**config.mk**
```make
export PLATFORM = ihp-sg13g2
export DESIGN_NAME = qam_symbol_scheduler
export DESIGN_NICKNAME = d
export VERILOG_FILES = /design/src/rtl/qam_pkg.sv /design/src/rtl/qam_byte_fifo.sv /design/src/rtl/qam_symbol_scheduler.sv
export SDC_FILE = /design/constraint.sdc
export NUM_CORES = 1
export LEC_CHECK = 0
export ABC_AREA = 1
export BUFFER_PORTS_ARGS = -buffer_cell sg13g2_buf_4
export CORE_ASPECT_RATIO = 1.4
export CORE_MARGIN = 25
export CORE_UTILIZATION = 30
export CTS_BUF_LIST = sg13g2_buf_4 sg13g2_buf_8 sg13g2_buf_16
export DETAILED_ROUTE_END_ITERATION = 16
export PLACE_DENSITY_LB_ADDON = 0.3
export SETUP_SLACK_MARGIN = 0.02
export SLEW_MARGIN = 25
export SYNTH_ARGS = -nofsm -noshare
export SYNTH_HDL_FRONTEND = slang
export SYNTH_SLANG_ARGS = --single-unit
export TNS_END_PERCENT = 30
```
**constraint.sdc**
```tcl
create_clock -name clk -period 2.3 [get_ports clk]
set_clock_uncertainty 0.1 [all_clocks]
set_input_delay 0.23 -clock clk [delete_from_list [all_inputs] [get_ports clk]]
set_output_delay 0.23 -clock clk [all_outputs]
set_load 0.005 [all_outputs]
```
**src/rtl/qam_pkg.sv**
```systemverilog
// Shared types and constants for the 4-QAM symbol scheduler.
package qam_pkg;
  typedef enum logic [1:0] {IDLE, PREAMBLE, RUN} state_t;
  typedef logic [1:0] sym_t;
  localparam sym_t PRE_SYM_A = 2'b11;
  localparam sym_t PRE_SYM_B = 2'b00;
endpackage

```
**src/rtl/qam_byte_fifo.sv**
```systemverilog
// Byte FIFO, registered pointers/count; data is readable the cycle after the write.
module qam_byte_fifo #(
  parameter  int DEPTH = 4,
  localparam int AW    = $clog2(DEPTH)
) (
  input  logic        clk,
  input  logic        rst,
  input  logic        i_wr_en,
  input  logic [7:0]  i_wr_data,
  input  logic        i_rd_en,
  output logic [7:0]  o_rd_data,
  output logic        o_full,
  output logic        o_empty,
  output logic [AW:0] o_count
);
  logic [7:0]    r_mem [DEPTH];
  logic [AW-1:0] r_wptr, r_rptr;
  logic [AW:0]   r_count;
  logic          w_wr, w_rd;

  assign o_full    = (r_count == (AW+1)'(DEPTH));
  assign o_empty   = (r_count == '0);
  assign o_count   = r_count;
  assign o_rd_data = r_mem[r_rptr];
  assign w_wr      = i_wr_en && !o_full;
  assign w_rd      = i_rd_en && !o_empty;

  always_ff @(posedge clk) begin
    if (w_wr) r_mem[r_wptr] <= i_wr_data;
  end

  always_ff @(posedge clk) begin
    if (rst) begin
      r_wptr  <= '0;
      r_rptr  <= '0;
      r_count <= '0;
    end else begin
      if (w_wr) r_wptr <= r_wptr + AW'(1);
      if (w_rd) r_rptr <= r_rptr + AW'(1);
      case ({w_wr, w_rd})
        2'b10:   r_count <= r_count + (AW+1)'(1);
        2'b01:   r_count <= r_count - (AW+1)'(1);
        default: r_count <= r_count;
      endcase
    end
  end
endmodule

```
**src/rtl/qam_symbol_scheduler.sv**
```systemverilog
// 4-QAM symbol scheduler: bytes -> MSB-first dibits, each held for SPS samples.
// Optional burst preamble enabled by defining QAM_SCHED_PREAMBLE_EN.
module qam_symbol_scheduler
  import qam_pkg::*;
#(
  parameter int SPS          = 16,
  parameter int FIFO_DEPTH   = 4,
  parameter int PREAMBLE_LEN = 8
) (
  input  logic       clk,
  input  logic       rst,
  input  logic [7:0] byte_in,
  input  logic       byte_valid,
  output logic       byte_ready,
  input  logic       sample_en,
  output logic [1:0] sym_out,
  output logic       sym_start,
  output logic       tx_active
);
  localparam int FAW = $clog2(FIFO_DEPTH);
  localparam int SCW = (SPS > 1) ? $clog2(SPS) : 1;
  localparam logic [SCW-1:0] SC_MAX = SCW'(SPS - 1);

  if (SPS < 1 || SPS > 256 || FIFO_DEPTH < 2 || PREAMBLE_LEN < 1) begin : g_bad_param
    $error("qam_symbol_scheduler: illegal parameter value");
  end

  state_t         r_state;
  logic [SCW-1:0] r_cnt;
  logic [1:0]     r_idx;
  logic [7:0]     r_shift;
  sym_t           r_sym;
  logic           r_start, r_active;

  logic [7:0]   w_rd_data;
  logic         w_full, w_empty, w_pop, w_sym_end;
  logic [FAW:0] w_count;

`ifdef QAM_SCHED_PREAMBLE_EN
  localparam int PCW = (PREAMBLE_LEN > 1) ? $clog2(PREAMBLE_LEN) : 1;
  localparam logic [PCW-1:0] PC_MAX = PCW'(PREAMBLE_LEN - 1);
  logic [PCW-1:0] r_pre_cnt;
`endif

  qam_byte_fifo #(.DEPTH(FIFO_DEPTH)) u_fifo (
    .clk(clk), .rst(rst),
    .i_wr_en(byte_valid && !w_full), .i_wr_data(byte_in),
    .i_rd_en(w_pop), .o_rd_data(w_rd_data),
    .o_full(w_full), .o_empty(w_empty), .o_count(w_count)
  );

  assign byte_ready = (w_count != (FAW+1)'(FIFO_DEPTH));
  assign w_sym_end  = sample_en && (r_cnt == SC_MAX);
  assign sym_out    = r_sym;
  assign sym_start  = r_start;
  assign tx_active  = r_active;

  // Pops line up exactly with the byte loads in the FSM below.
  always_comb begin
    w_pop = 1'b0;
    case (r_state)
`ifdef QAM_SCHED_PREAMBLE_EN
      PREAMBLE: w_pop = w_sym_end && (r_pre_cnt == PC_MAX) && !w_empty;
`else
      IDLE:     w_pop = sample_en && !w_empty;
`endif
      RUN:      w_pop = w_sym_end && (r_idx == 2'd3) && !w_empty;
      default:  w_pop = 1'b0;
    endcase
  end

  always_ff @(posedge clk) begin
    if (rst) begin
      r_state  <= IDLE;
      r_cnt    <= '0;
      r_idx    <= '0;
      r_shift  <= '0;
      r_sym    <= '0;
      r_start  <= 1'b0;
      r_active <= 1'b0;
`ifdef QAM_SCHED_PREAMBLE_EN
      r_pre_cnt <= '0;
`endif
    end else begin
      r_start <= 1'b0;
      if (sample_en) begin
        case (r_state)
          IDLE: if (!w_empty) begin
            r_start  <= 1'b1;
            r_active <= 1'b1;
            r_cnt    <= '0;
`ifdef QAM_SCHED_PREAMBLE_EN
            r_sym     <= PRE_SYM_A;
            r_pre_cnt <= '0;
            r_state   <= PREAMBLE;
`else
            r_shift <= w_rd_data;
            r_sym   <= w_rd_data[7:6];
            r_idx   <= '0;
            r_state <= RUN;
`endif
          end
`ifdef QAM_SCHED_PREAMBLE_EN
          PREAMBLE: if (w_sym_end) begin
            r_cnt <= '0;
            if (r_pre_cnt != PC_MAX) begin
              // Even-indexed preamble symbols are A, so the next one follows the current index parity.
              r_pre_cnt <= r_pre_cnt + PCW'(1);
              r_sym     <= r_pre_cnt[0] ? PRE_SYM_A : PRE_SYM_B;
              r_start   <= 1'b1;
            end else if (!w_empty) begin
              r_shift <= w_rd_data;
              r_sym   <= w_rd_data[7:6];
              r_idx   <= '0;
              r_start <= 1'b1;
              r_state <= RUN;
            end else begin
              r_active <= 1'b0;
              r_state  <= IDLE;
            end
          end else begin
            r_cnt <= r_cnt + SCW'(1);
          end
`endif
          RUN: if (w_sym_end) begin
            r_cnt <= '0;
            if (r_idx != 2'd3) begin
              r_shift <= {r_shift[5:0], 2'b00};
              r_sym   <= r_shift[5:4];
              r_idx   <= r_idx + 2'd1;
              r_start <= 1'b1;
            end else if (!w_empty) begin
              r_shift <= w_rd_data;
              r_sym   <= w_rd_data[7:6];
              r_idx   <= '0;
              r_start <= 1'b1;
            end else begin
              r_active <= 1'b0;
              r_state  <= IDLE;
            end
          end else begin
            r_cnt <= r_cnt + SCW'(1);
          end
          default: r_state <= IDLE;
        endcase
      end
    end
  end
endmodule

```
# Word level (Yosys, flattened, before mapping)
# Memory sizes are Yosys's and may differ from the RTL's. A register that Yosys moved wholly into a read port is not among the register bits.
# Index checks and enable logic that the tools add are counted.
[word_totals] mem_count=1 output_inout_bits=5 input_bits=12 elab_cells=83 ff_bits=27 ramBits=32
[memory_table] memory="u_fifo.r_mem" depth=4 word_bits=8 rd=1 rd_ports_with_merged_regs=1 wr=1 line_no="qam_byte_fifo.sv:16" text="logic [7:0] r_mem [DEPTH];"
[classes] mux=35 bitwise_logic=1 n_eq_ne=12 reduce_logical=18 addsub=6
[ops] op="$mux 2" n=12
[ops] op="$mux 8" n=3
[ops] op="$pmux 8 s2" n=1
[ops] op="$pmux 2 s2" n=3
[ops] op="$mux 1" n=9
[ops] op="$mux 4" n=2
[ops] op="$ne 2x2->1 const B" n=4
[ops] op="$pmux 4 s2" n=1
[ops] op="$logic_and 1x1->1" n=7
[ops] op="$add 2x1->2 const B" n=3
[ops] op="$eq 2x2->1 const B" n=3
[ops] op="$pmux 1 s2" n=3
[ops] op="$pmux 3 s2" n=1
[ops] op="$reduce_and 3->1" n=2
[ops] op="$reduce_and 6->1" n=1
[ops] op="$reduce_and 5->1" n=1
[ops] op="$add 4x1->4 const B" n=1
[ops] op="$eq 4x4->1 const B" n=1
[ops] op="$reduce_bool 2->1" n=2
[ops] op="$add 3x1->3 const B" n=1
[ops] op="$eq 3x3->1 const B" n=1
[ops] op="$logic_not 3->1" n=1
[ops] op="$ne 3x3->1 const B" n=1
[ops] op="$sub 3x1->3 const B" n=1
[ops] op="other kinds (6)" n=7

# Depth between registers and ports, before layout
# Gate-level depths: netlist (run 1).
[depth] word_depth=8 ltp_mapped=10 mapped_depth_nobuf=10

# By module
# A second synthesis (run 1) with hierarchy kept.
[unflattened] cells_unflattened=345 area_unflattened_um2=5196.1
[by_module_without_submodules] mod="qam_byte_fifo" instances=1 seq_area_each_um2=2008.5 area_per_inst_um2=3496.0 cells_each=217
[by_module_without_submodules] mod="qam_symbol_scheduler" instances=1 seq_area_each_um2=783.8 area_per_inst_um2=1700.1 cells_each=128

# Worst setup path before layout (run 1)
# No wires, ideal clock.
[synth_timing] path_kind="register -> register" from="register tx_active (netlist name)" to="register u_fifo.r_count[2], in the netlist u_fifo.o_count[2]" setup_time_ns=0.118 synth_period_minus_slack_ns=1.159 stages_incl_launch_ff=9 slack_ns=1.141 path_buffers=0 arrival_ns=0.942 required_time_ns=2.082 path_cell_list="dfrbpq_1 inv_4 a21oi_2 nor2_2 nor2b_2 nand3_1 nand2_1 nand2_1 nor2b_1"
[synth_lines] item="to (signal assigned)" line_no="qam_byte_fifo.sv:41" text="2'b10: r_count <= r_count + (AW+1)'(1);"
[synth_lines] item="to (signal assigned)" line_no="qam_byte_fifo.sv:42" text="2'b01: r_count <= r_count - (AW+1)'(1);"
[synth_lines] item="to (signal assigned)" line_no="qam_byte_fifo.sv:43" text="default: r_count <= r_count;"
[synth_lines] item="to (decl)" line_no="qam_byte_fifo.sv:18" text="logic [AW:0] r_count;"

# Final worst setup path (run 1)
[layout_timing] from="register u_fifo.r_count[0], in the netlist u_fifo.o_count[0]" to="memory u_fifo.r_mem[3][3]"
[layout_between] elab_chain_len=6
[layout_rtl] item="$eq 3x3->1 *" line_no="qam_byte_fifo.sv:21" text="assign o_full = (r_count == (AW+1)'(DEPTH));"
[layout_rtl] item="$logic_not 1->1 *" line_no="qam_byte_fifo.sv:25, qam_symbol_scheduler.sv:47"
[layout_rtl] item="$logic_and 1x1->1" line_no="qam_symbol_scheduler.sv:47" text=".i_wr_en(byte_valid && !w_full), .i_wr_data(byte_in),"
[layout_rtl] item="$logic_and 1x1->1 *" line_no="qam_byte_fifo.sv:25" text="assign w_wr = i_wr_en && !o_full;"
[layout_rtl] item="$mux 1 *" line_no="qam_byte_fifo.sv:29" text="if (w_wr) r_mem[r_wptr] <= i_wr_data;"
[layout_rtl] item="$mux 1 (not written as such) *" line_no="qam_byte_fifo.sv:29"
[layout_rtl] item="to (decl)" line_no="qam_byte_fifo.sv:16"
# Every way passes the cells marked *; elsewhere a longest branch is shown, timed or not.

==> flow_metrics.tcl, run 1 <==
set metrics [dict create \
    status "finished, violations left" \
    violations "fanout limit" \
    well_tap_count 0 \
    min_path_cells 3 \
    p_leak_nw 627 \
    crit_chain "nor2_2 -> nand2_1 -> nand2_1 -> nor2_1 -> nand2_2 -> buf_1 -> buf_1 -> o21ai_1" \
    clk_latency_ps 290 \
    metal3WireLength_mm 3.27 \
    ios 17 \
    critPathLaunchType "flip-flop" \
    power_density_mw_per_mm2 590 \
    cp_slowest_cell "dfrbpq_1" \
    wl_mm 7.93 \
    final_cell_mix "nand2_1 (65), dfrbpq_1 (57), tiehi (57)" \
    grt_pass1_vias 2206 \
    finalHoldViolCount 0 \
    end_kind "flip-flop" \
    antenna_found_initial 0 \
    globalRouteOverflowTotal 0 \
    nNetsFinal 423 \
    grt_pass1_wl_mm 13.0 \
    dieWidth_microns 158 \
    cts_tree "built" \
    synth_seq_cells 57 \
    core_sq_mm 0.0159 \
    finalSetupTns_ps 0 \
    row_count 39 \
    num-fill-cells 1006 \
    place_ws_ps 800 \
    final_core_util_pct 40.1 \
    grt_use_total_pct 3.74 \
    metal2Wirelength_mm 4.59 \
    syn2layout_area_growth_pct 29.8 \
    path_depth 8 \
    die_y_microns 201 \
    worstPathArrival_ps 1540 \
    rr_worst_depth 8 \
    ant_nets 0 \
    final.period_utilization_pct 64.5 \
    max_slew_margin_pct 87.7 \
    layout_commonest_cell "nand2_1" \
    htree_levels 4 \
    r2r_slack_ps 820 \
    tightest_slew_ps 309 \
    postCtsSetupBuffers 0 \
    cts_sinks 57 \
    max_cap_violations 0 \
    setup_viol_count_final 0 \
    root_buffer "buf_8" \
    portBuffers 16 \
    crit_path_max_fanout 8 \
    clockBufferDepth 2 \
    fmax_mhz 674 \
    drtPass1Iterations 4 \
    finalInstanceArea_sq_mm 0.00636 \
    num_vias 2221 \
    final_max_slew_viol_count 0 \
    drc 0 \
    min_path_type "primary input to flip-flop" \
    placed_area_sq_mm 0.00556 \
    hold_slack_ps 28.5 \
    routed_via_density 5.34 \
    drt-initial-drc-count 123 \
    grt_max_degree 17 \
    worstSetupPathType "flip-flop to flip-flop" \
    cp_slowest_stage_delay_ps 240 \
    drv_fanout 1 \
    crit_family "simple AND/OR/NAND/NOR gates" \
    initial_core_util_pct 30.9 \
    path_buf_inv 2 \
    wl_per_cell_microns 19.1 \
    wl_metal4_microns 72 \
    fin_ws_ps 816 \
    period_needed_ps 1480 \
    rsz0062_at_grt "no" \
    avgSynthCellArea_sq_um 15.7 \
    gp_congestion 0.445 \
    synth_cells 313 \
    cts-buffers-inserted 17 \
    peakVddDrop_uv 5960 \
    clk_pin_slew_ps 30 \
    worstPathRequired_ps 2360 \
    ys_seq_area_share_pct 57.0 \
    antenna_cells 0 \
    dp_hpwl_mm 6.15 \
    synthDistinctLibCells 25 \
    ys_warn_count 1 \
    die-area_sq_mm 0.0318 \
    synthesis.area_sq_mm 0.00490 \
    layout-drive-gt1-share_pct 10.6 \
]
-- per-stage QoR --
step,cells,power [W]
global route,416,0.00392
global placement,391,0.00233
detailed placement,391,0.00234
floorplan,369,0.00218
finish,416,0.00375
CTS,416,0.00378
-- worst paths after layout --
path / startpoint / to
min reg2reg: u_fifo.r_mem[0][7]$_DFFE_PP_ / u_fifo.r_mem[0][7]$_DFFE_PP_
min: sample_en / sym_start$_SDFF_PP0_
max reg2reg: u_fifo.o_count[0]$_SDFFE_PP0P_ / u_fifo.r_mem[3][3]$_DFFE_PP_
max: u_fifo.o_count[0]$_SDFFE_PP0P_ / u_fifo.r_mem[3][3]$_DFFE_PP_
-- state kept, by name, summed over array words and instances (netlist names), named ones only --
| name | cells |
|---|---|
| u_fifo.r_mem | 32 |
| r_shift | 6 |
| r_cnt | 4 |
| u_fifo.o_count | 3 |
| r_idx | 2 |
| sym_out | 2 |
| u_fifo.r_rptr | 2 |
| u_fifo.r_wptr | 2 |
| sym_start | 1 |
| tx_active | 1 |
-- final cells by class --
cell class	count	area (sq um)	share of cell area, %
sequential	57	2790	43.9
multi-input combinational	211	1800	28.4
clock buffer	17	749	11.8
tie	57	414	6.50
timing repair buffer	35	379	5.96
inverter	32	185	2.91
clock inverter	7	38.1	0.599
-- tightest hold or removal path, delay by kind of cell --
family | cells | cell delay, ps
buffers and inverters | 2 | 110
and+or+nand+nor | 1 | 50
-- routing by layer --
metal   global-route usage (%)  share of wire [%]  up-vias
Metal1                       -                  -     1228
Metal2                    9.78                 58      961
Metal5                       0                  0        -
Metal4                       0               0.91        0
Metal3                    5.62                 41       32
-- power breakdown --
part / switching [W] / internal (W)
logic: 0.000310 / 0.000197
clock network: 0.000375 / 0.00105
registers: 0.000102 / 0.00172
total: 0.000787 / 0.00296
-- kinds of logic (layout without fill, tap and decap cells) --
logic type / count (synthesis) / count (layout) / synth area share [%]
flops: 57 / 57 / 57.0
xor+xnor: 1 / 1 / 0.296
compound gates: 88 / 88 / 16.8
simple gates: 122 / 122 / 19.7
buf+inv: 44 / 91 / 6.07
other cells: 1 / 57 / 0.148
-- synthesized netlist by cell type (all sizes together) --
master  count  share of area (%)
nand2      67                 10
and3        1               0.26
tiehi       1               0.15
nor3       10                1.9
nor2b       6                1.2
nor4        1               0.22
o21ai      53                9.8
and2        1               0.19
xnor2       1               0.30
nor2       27                4.2
dfrbpq     57                 57
a221oi      2               0.59
a22oi       6                1.3
a21oi      27                5.1
buf        12                2.3
inv        32                3.8
nand3       9                1.7
-- what timing repair did --
action / CTS / global route
hold buffers: 1 / 0
hold endpoints to repair: 5 / 0
resized for setup: 0 / 0
Note: power is estimated with default switching activity, not from simulation.
==> run 2, diff against run 1 <==
Clock period 2.3 ns to 1.3 ns, I/O delays scaled along.
==> flow_metrics.tcl, run 2 (synthesis results as in run 1) <==
set metrics [dict create \
    power_frac_seq_pct 47.6 \
    finalHoldViolCount 0 \
    drt-initial-drc-count 103 \
    worstPathArrival_ps 1250 \
    clk_latency_ps 290 \
    drc 0 \
    p_int_w 0.00531 \
    syn2layout_area_growth_pct 36.0 \
    setup_viol_count_final 0 \
    metal3WireLength_mm 3.32 \
    globalRouteOverflowTotal 0 \
    portBuffers 16 \
    final_max_slew_viol_count 0 \
    grt_max_degree 17 \
    routed_via_density 5.17 \
    die-area_sq_mm 0.0318 \
    core_sq_mm 0.0159 \
    grt_pass1_vias 2269 \
    wl_mm 8.35 \
    htree_levels 4 \
    clockPowerShare_pct 37.4 \
    dieWidth_microns 158 \
    worstSetupPathType "flip-flop to flip-flop" \
    critPathLaunchType "flip-flop" \
    top_signal_layer_used "Metal4" \
    rsz0062_at_grt "yes" \
    wl_per_cell_microns 19.0 \
    top_register "u_fifo.r_mem" \
    min_path_cells 5 \
    power.total_w 0.00674 \
    cts_sinks 57 \
    violations "fanout limit" \
    max_slew_margin_pct 92.9 \
    rr_worst_depth 10 \
    layout-drive-gt1-share_pct 13.2 \
    final.period_utilization_pct 90.4 \
    max_cap_violations 0 \
    worstPathRequired_ps 1370 \
    status "finished, violations left" \
    ant_nets 0 \
    dp_hpwl_mm 6.34 \
    period_needed_ps 1170 \
    nNetsFinal 446 \
    layout_commonest_cell "nand2_1" \
    fin_cells 439 \
    clockBufferDepth 2 \
    grt_use_total_pct 3.84 \
    initial_core_util_pct 30.9 \
    fin_ws_ps 125 \
    cts_tree "built" \
    wl_metal4_microns 88 \
    grt_pass1_wl_mm 13.3 \
    largest_reg_flops 32 \
    cpMostUsedCell "nand2_1" \
    top_regs "u_fifo.r_mem x32, r_shift x6, r_cnt x4" \
    min_path_type "primary input to flip-flop" \
    antenna_found_initial 0 \
    antenna_cells 0 \
    drv_fanout 1 \
    cp_slowest_stage_delay_ps 210 \
    row_count 39 \
    fmax_mhz 851 \
    final_core_util_pct 42.0 \
    crit_path_max_fanout 6 \
    metal2Wirelength_mm 4.95 \
    place_ws_ps -12.9 \
    r2r_slack_ps 130 \
    ios 17 \
    peakVddDrop_uv 8800 \
    swShare_pct 21.2 \
    cp_slowest_cell "dfrbpq_1" \
    final_cell_mix "nand2_1 (64), tiehi (57), dfrbpq_1 (56)" \
    pwr-share-comb_pct 15.0 \
    die_y_microns 201 \
    tightest_slew_ps 178 \
    drtPass1Iterations 4 \
    clk_pin_slew_ps 30 \
    root_buffer "buf_8" \
    p_sw_w 0.00143 \
    power_density_mw_per_mm2 1010 \
    crit_chain "nor2_2 -> nand2_1 -> inv_2 -> nor2_2 -> nor2b_2 -> nand2_1 -> nand2_1 -> nand3_1 -> nand2_1 -> nor2_1" \
    end_kind "flip-flop" \
    cts-buffers-inserted 17 \
    well_tap_count 0 \
    gp_congestion 0.451 \
    p_leak_nw 609 \
    dp.cells 402 \
    num_vias 2271 \
]
## run 2: final cells by class
type	count	area [sq um]
tie cells	57	414
inverters	32	187
fillers	1001	9190
multi-input cells	211	1810
clock inverters	7	38.1
flip-flops and latches	57	2790
clock buffers	17	749
repair buffers	58	671
## run 2: what timing repair did
action / 4_1_cts / 5_1_grt
resized for setup: 0 / 9
endpoints found under the setup margin: 6 / 27
hold buffers: 10 / 0
pin swaps: 0 / 2
setup buffers: 2 / 1
hold endpoints to repair: 31 / 0
## run 2: path summary, 6_finish.rpt
check	start	end
setup / recovery	u_fifo.o_count[1]$_SDFFE_PP0P_	u_fifo.o_count[1]$_SDFFE_PP0P_
hold / removal	byte_valid	u_fifo.r_wptr[1]$_SDFFE_PP0P_
setup reg to reg	u_fifo.o_count[1]$_SDFFE_PP0P_	u_fifo.o_count[1]$_SDFFE_PP0P_
hold reg to reg	u_fifo.r_mem[2][7]$_DFFE_PP_	u_fifo.r_mem[2][7]$_DFFE_PP_
## run 2: layer usage
layer | GRT usage [%] | up-vias
Metal1 | - | 1269
Metal2 | 10.1 | 974
Metal3 | 5.76 | 28
Metal4 | 0 | 0
Metal5 | 0 | -
## run 2: power groups by stage
stage | Clock [W] | Combinational, W | Sequential (W)
2_1_floorplan | 0 | 0.000672 | 0.00319
3_3_place_gp | 0 | 0.000963 | 0.00323
3_5_place_dp | 0 | 0.000976 | 0.00323
4_1_cts | 0.00257 | 0.00100 | 0.00322
5_1_grt | 0.00264 | 0.00116 | 0.00325
6_report | 0.00252 | 0.00101 | 0.00321
## run 2: worst max-delay path, delay by kind of cell (launching register included)
| kind | cells | cell delay, ps |
|---|---|---|
| buf+inv | 1 | 50 |
| simple gates | 9 | 690 |
| flops | 1 | 210 |
## run 2: stage by stage
| stage | setup TNS, ps | instance area (sq um) | hold slack (ps) |
|---|---|---|---|
| 2_1_floorplan | 0 | 5310 | 133 |
| 3_3_place_gp | 0 | 5660 | 178 |
| 3_5_place_dp | -42.6 | 5660 | 182 |
| 4_1_cts | 0 | 6640 | 110 |
| 5_1_grt | -2.67 | 6660 | 59.0 |
| 6_report | 0 | 6660 | 65.7 |
==> run 3, diff against run 2 <==
Settings changed: CORE_UTILIZATION 30 to 53.
==> flow_metrics.tcl, run 3 (synthesis results as in run 1) <==
set metrics [dict create \
    syn2layout_area_growth_pct 35.5 \
    drtPass1Iterations 4 \
    core_sq_mm 0.00884 \
    drc 0 \
    fmax_mhz 813 \
    cts_tree "built" \
    wl_mm 8.55 \
    critPathLaunchType "flip-flop" \
    top_register "u_fifo.r_mem" \
    worstPathRequired_ps 1530 \
    critPathLaunch "tx_active$_SDFFE_PP0P_" \
    fin_ws_ps 70.0 \
    worstHoldStart "rst" \
    finalSetupTns_ps 0 \
    place_ws_ps 45.1 \
    rsz0062_at_grt "yes" \
    largest_reg_flops 32 \
    row_count 29 \
    cts_sinks 57 \
    worstSetupPathType "flip-flop to flip-flop" \
    status "finished, violations left" \
    wl_metal4_microns 509 \
    max_cap_violations 0 \
    grt_max_degree 17 \
    peakVddDrop_uv 6030 \
    worstPathArrival_ps 1460 \
    layout_commonest_cell "nand2_1" \
    dieWidth_microns 131 \
    setup_viol_count_final 0 \
    clockBufferDepth 2 \
    dp_hpwl_mm 6.22 \
    wl_per_cell_microns 19.6 \
    power_frac_seq_pct 47.7 \
    die-area_sq_mm 0.0215 \
    end_kind "flip-flop" \
    clk_latency_ps 450 \
    initial_core_util_pct 55.4 \
    p_leak_nw 188 \
    die_y_microns 164 \
    nNetsFinal 443 \
    grt_pass1_wl_mm 14.1 \
    violations "fanout limit" \
    min_path_type "primary input to flip-flop" \
    clk_pin_slew_ps 30 \
    pwr-share-comb_pct 14.7 \
    final.period_utilization_pct 94.6 \
    metal3WireLength_mm 3.06 \
    grt_pass1_vias 2294 \
    tightest_slew_ps 325 \
    cts-buffers-inserted 17 \
    htree_levels 4 \
    ios 17 \
    final_cell_mix "nand2_1 (62), tiehi (57), o21ai_1 (53), dfrbpq_1 (53), inv_1 (35)" \
    root_buffer "buf_4" \
    final_core_util_pct 75.1 \
    drv_fanout 1 \
    globalRouteOverflowTotal 0 \
    num-fill-cells 385 \
    portBuffers 16 \
    well_tap_count 0 \
    period_needed_ps 1230 \
    ant_nets 0 \
    max_slew_margin_pct 87.0 \
    metal2Wirelength_mm 4.99 \
    num_vias 2410 \
    swShare_pct 21.4 \
    power.total_w 0.00678 \
    layout-drive-gt1-share_pct 13.5 \
    power_density_mw_per_mm2 1020 \
    final_max_slew_viol_count 0 \
    routed_via_density 5.53 \
    top_regs "u_fifo.r_mem x32, r_shift x6, r_cnt x4" \
    antenna_found_initial 0 \
    grt_use_total_pct 5.89 \
    rr_startpoint "tx_active$_SDFFE_PP0P_" \
    clockPowerShare_pct 37.6 \
    p_int_w 0.00533 \
    drt-initial-drc-count 155 \
    antenna_cells 0 \
    gp_congestion 0.489 \
    crit_path_max_fanout 7 \
    p_sw_w 0.00145 \
    min_path_cells 3 \
    rr_worst_depth 8 \
    finalHoldViolCount 0 \
]
run 3: final timing paths:
check	end	slack (ps)
worst min register to register	u_fifo.r_mem[2][3]$_DFFE_PP_	190
worst min-delay path	r_cnt[3]$_SDFFE_PP0P_	110
worst max register to register	u_fifo.o_count[2]$_SDFFE_PP0P_	70
worst max-delay path	u_fifo.o_count[2]$_SDFFE_PP0P_	70
run 3: what timing repair did:
item	in CTS	in global routing
pin swaps	0	3
gates resized for setup	3	10
hold buffers	12	1
endpoints found under the hold margin	53	10
endpoints found under the setup margin	8	41
setup buffers	0	1
run 3: through the flow:
stage,hold slack [ps],instance area (sq um),instances
final,105,6640,436
after global routing,91.3,6640,436
after CTS,-277,6590,434
after detailed placement,183,5610,398
after global placement,178,5610,398
after floorplan,133,5310,369
run 3: worst max-delay path: stages, from the launching register on:
cell and delay (ps):
dfrbpq_1 250, inv_4 60, a21oi_2 50, nor2_2 90, nor2b_2 190, nand3_1 170, nand3_1 90, nand2_1 60
nor2b_1 60
run 3: routing by layer:
| metal | GRT usage (%) | part of all wire (%) |
|---|---|---|
| Metal5 | 0 | 0 |
| Metal2 | 17.2 | 58 |
| Metal4 | 0.109 | 6.0 |
| Metal3 | 7.50 | 36 |
run 3: layout make-up:
| type | count | area, sq um | share of cell area [%] |
|---|---|---|---|
| clock buffers | 17 | 740 | 11.1 |
| repair buffers | 55 | 646 | 9.73 |
| flip-flops and latches | 57 | 2800 | 42.2 |
| tie cells | 57 | 414 | 6.23 |
| clock inverters | 7 | 38.1 | 0.574 |
| multi-input cells | 211 | 1820 | 27.4 |
| inverters | 32 | 185 | 2.79 |
run 3: power groups by stage:
stage	Combinational, W	Sequential (W)	Clock [W]
finish	0.000997	0.00323	0.00255
global route	0.00113	0.00327	0.00267
CTS	0.000977	0.00323	0.00258
detailed placement	0.000935	0.00325	0
global placement	0.000909	0.00323	0
floorplan	0.000672	0.00319	0
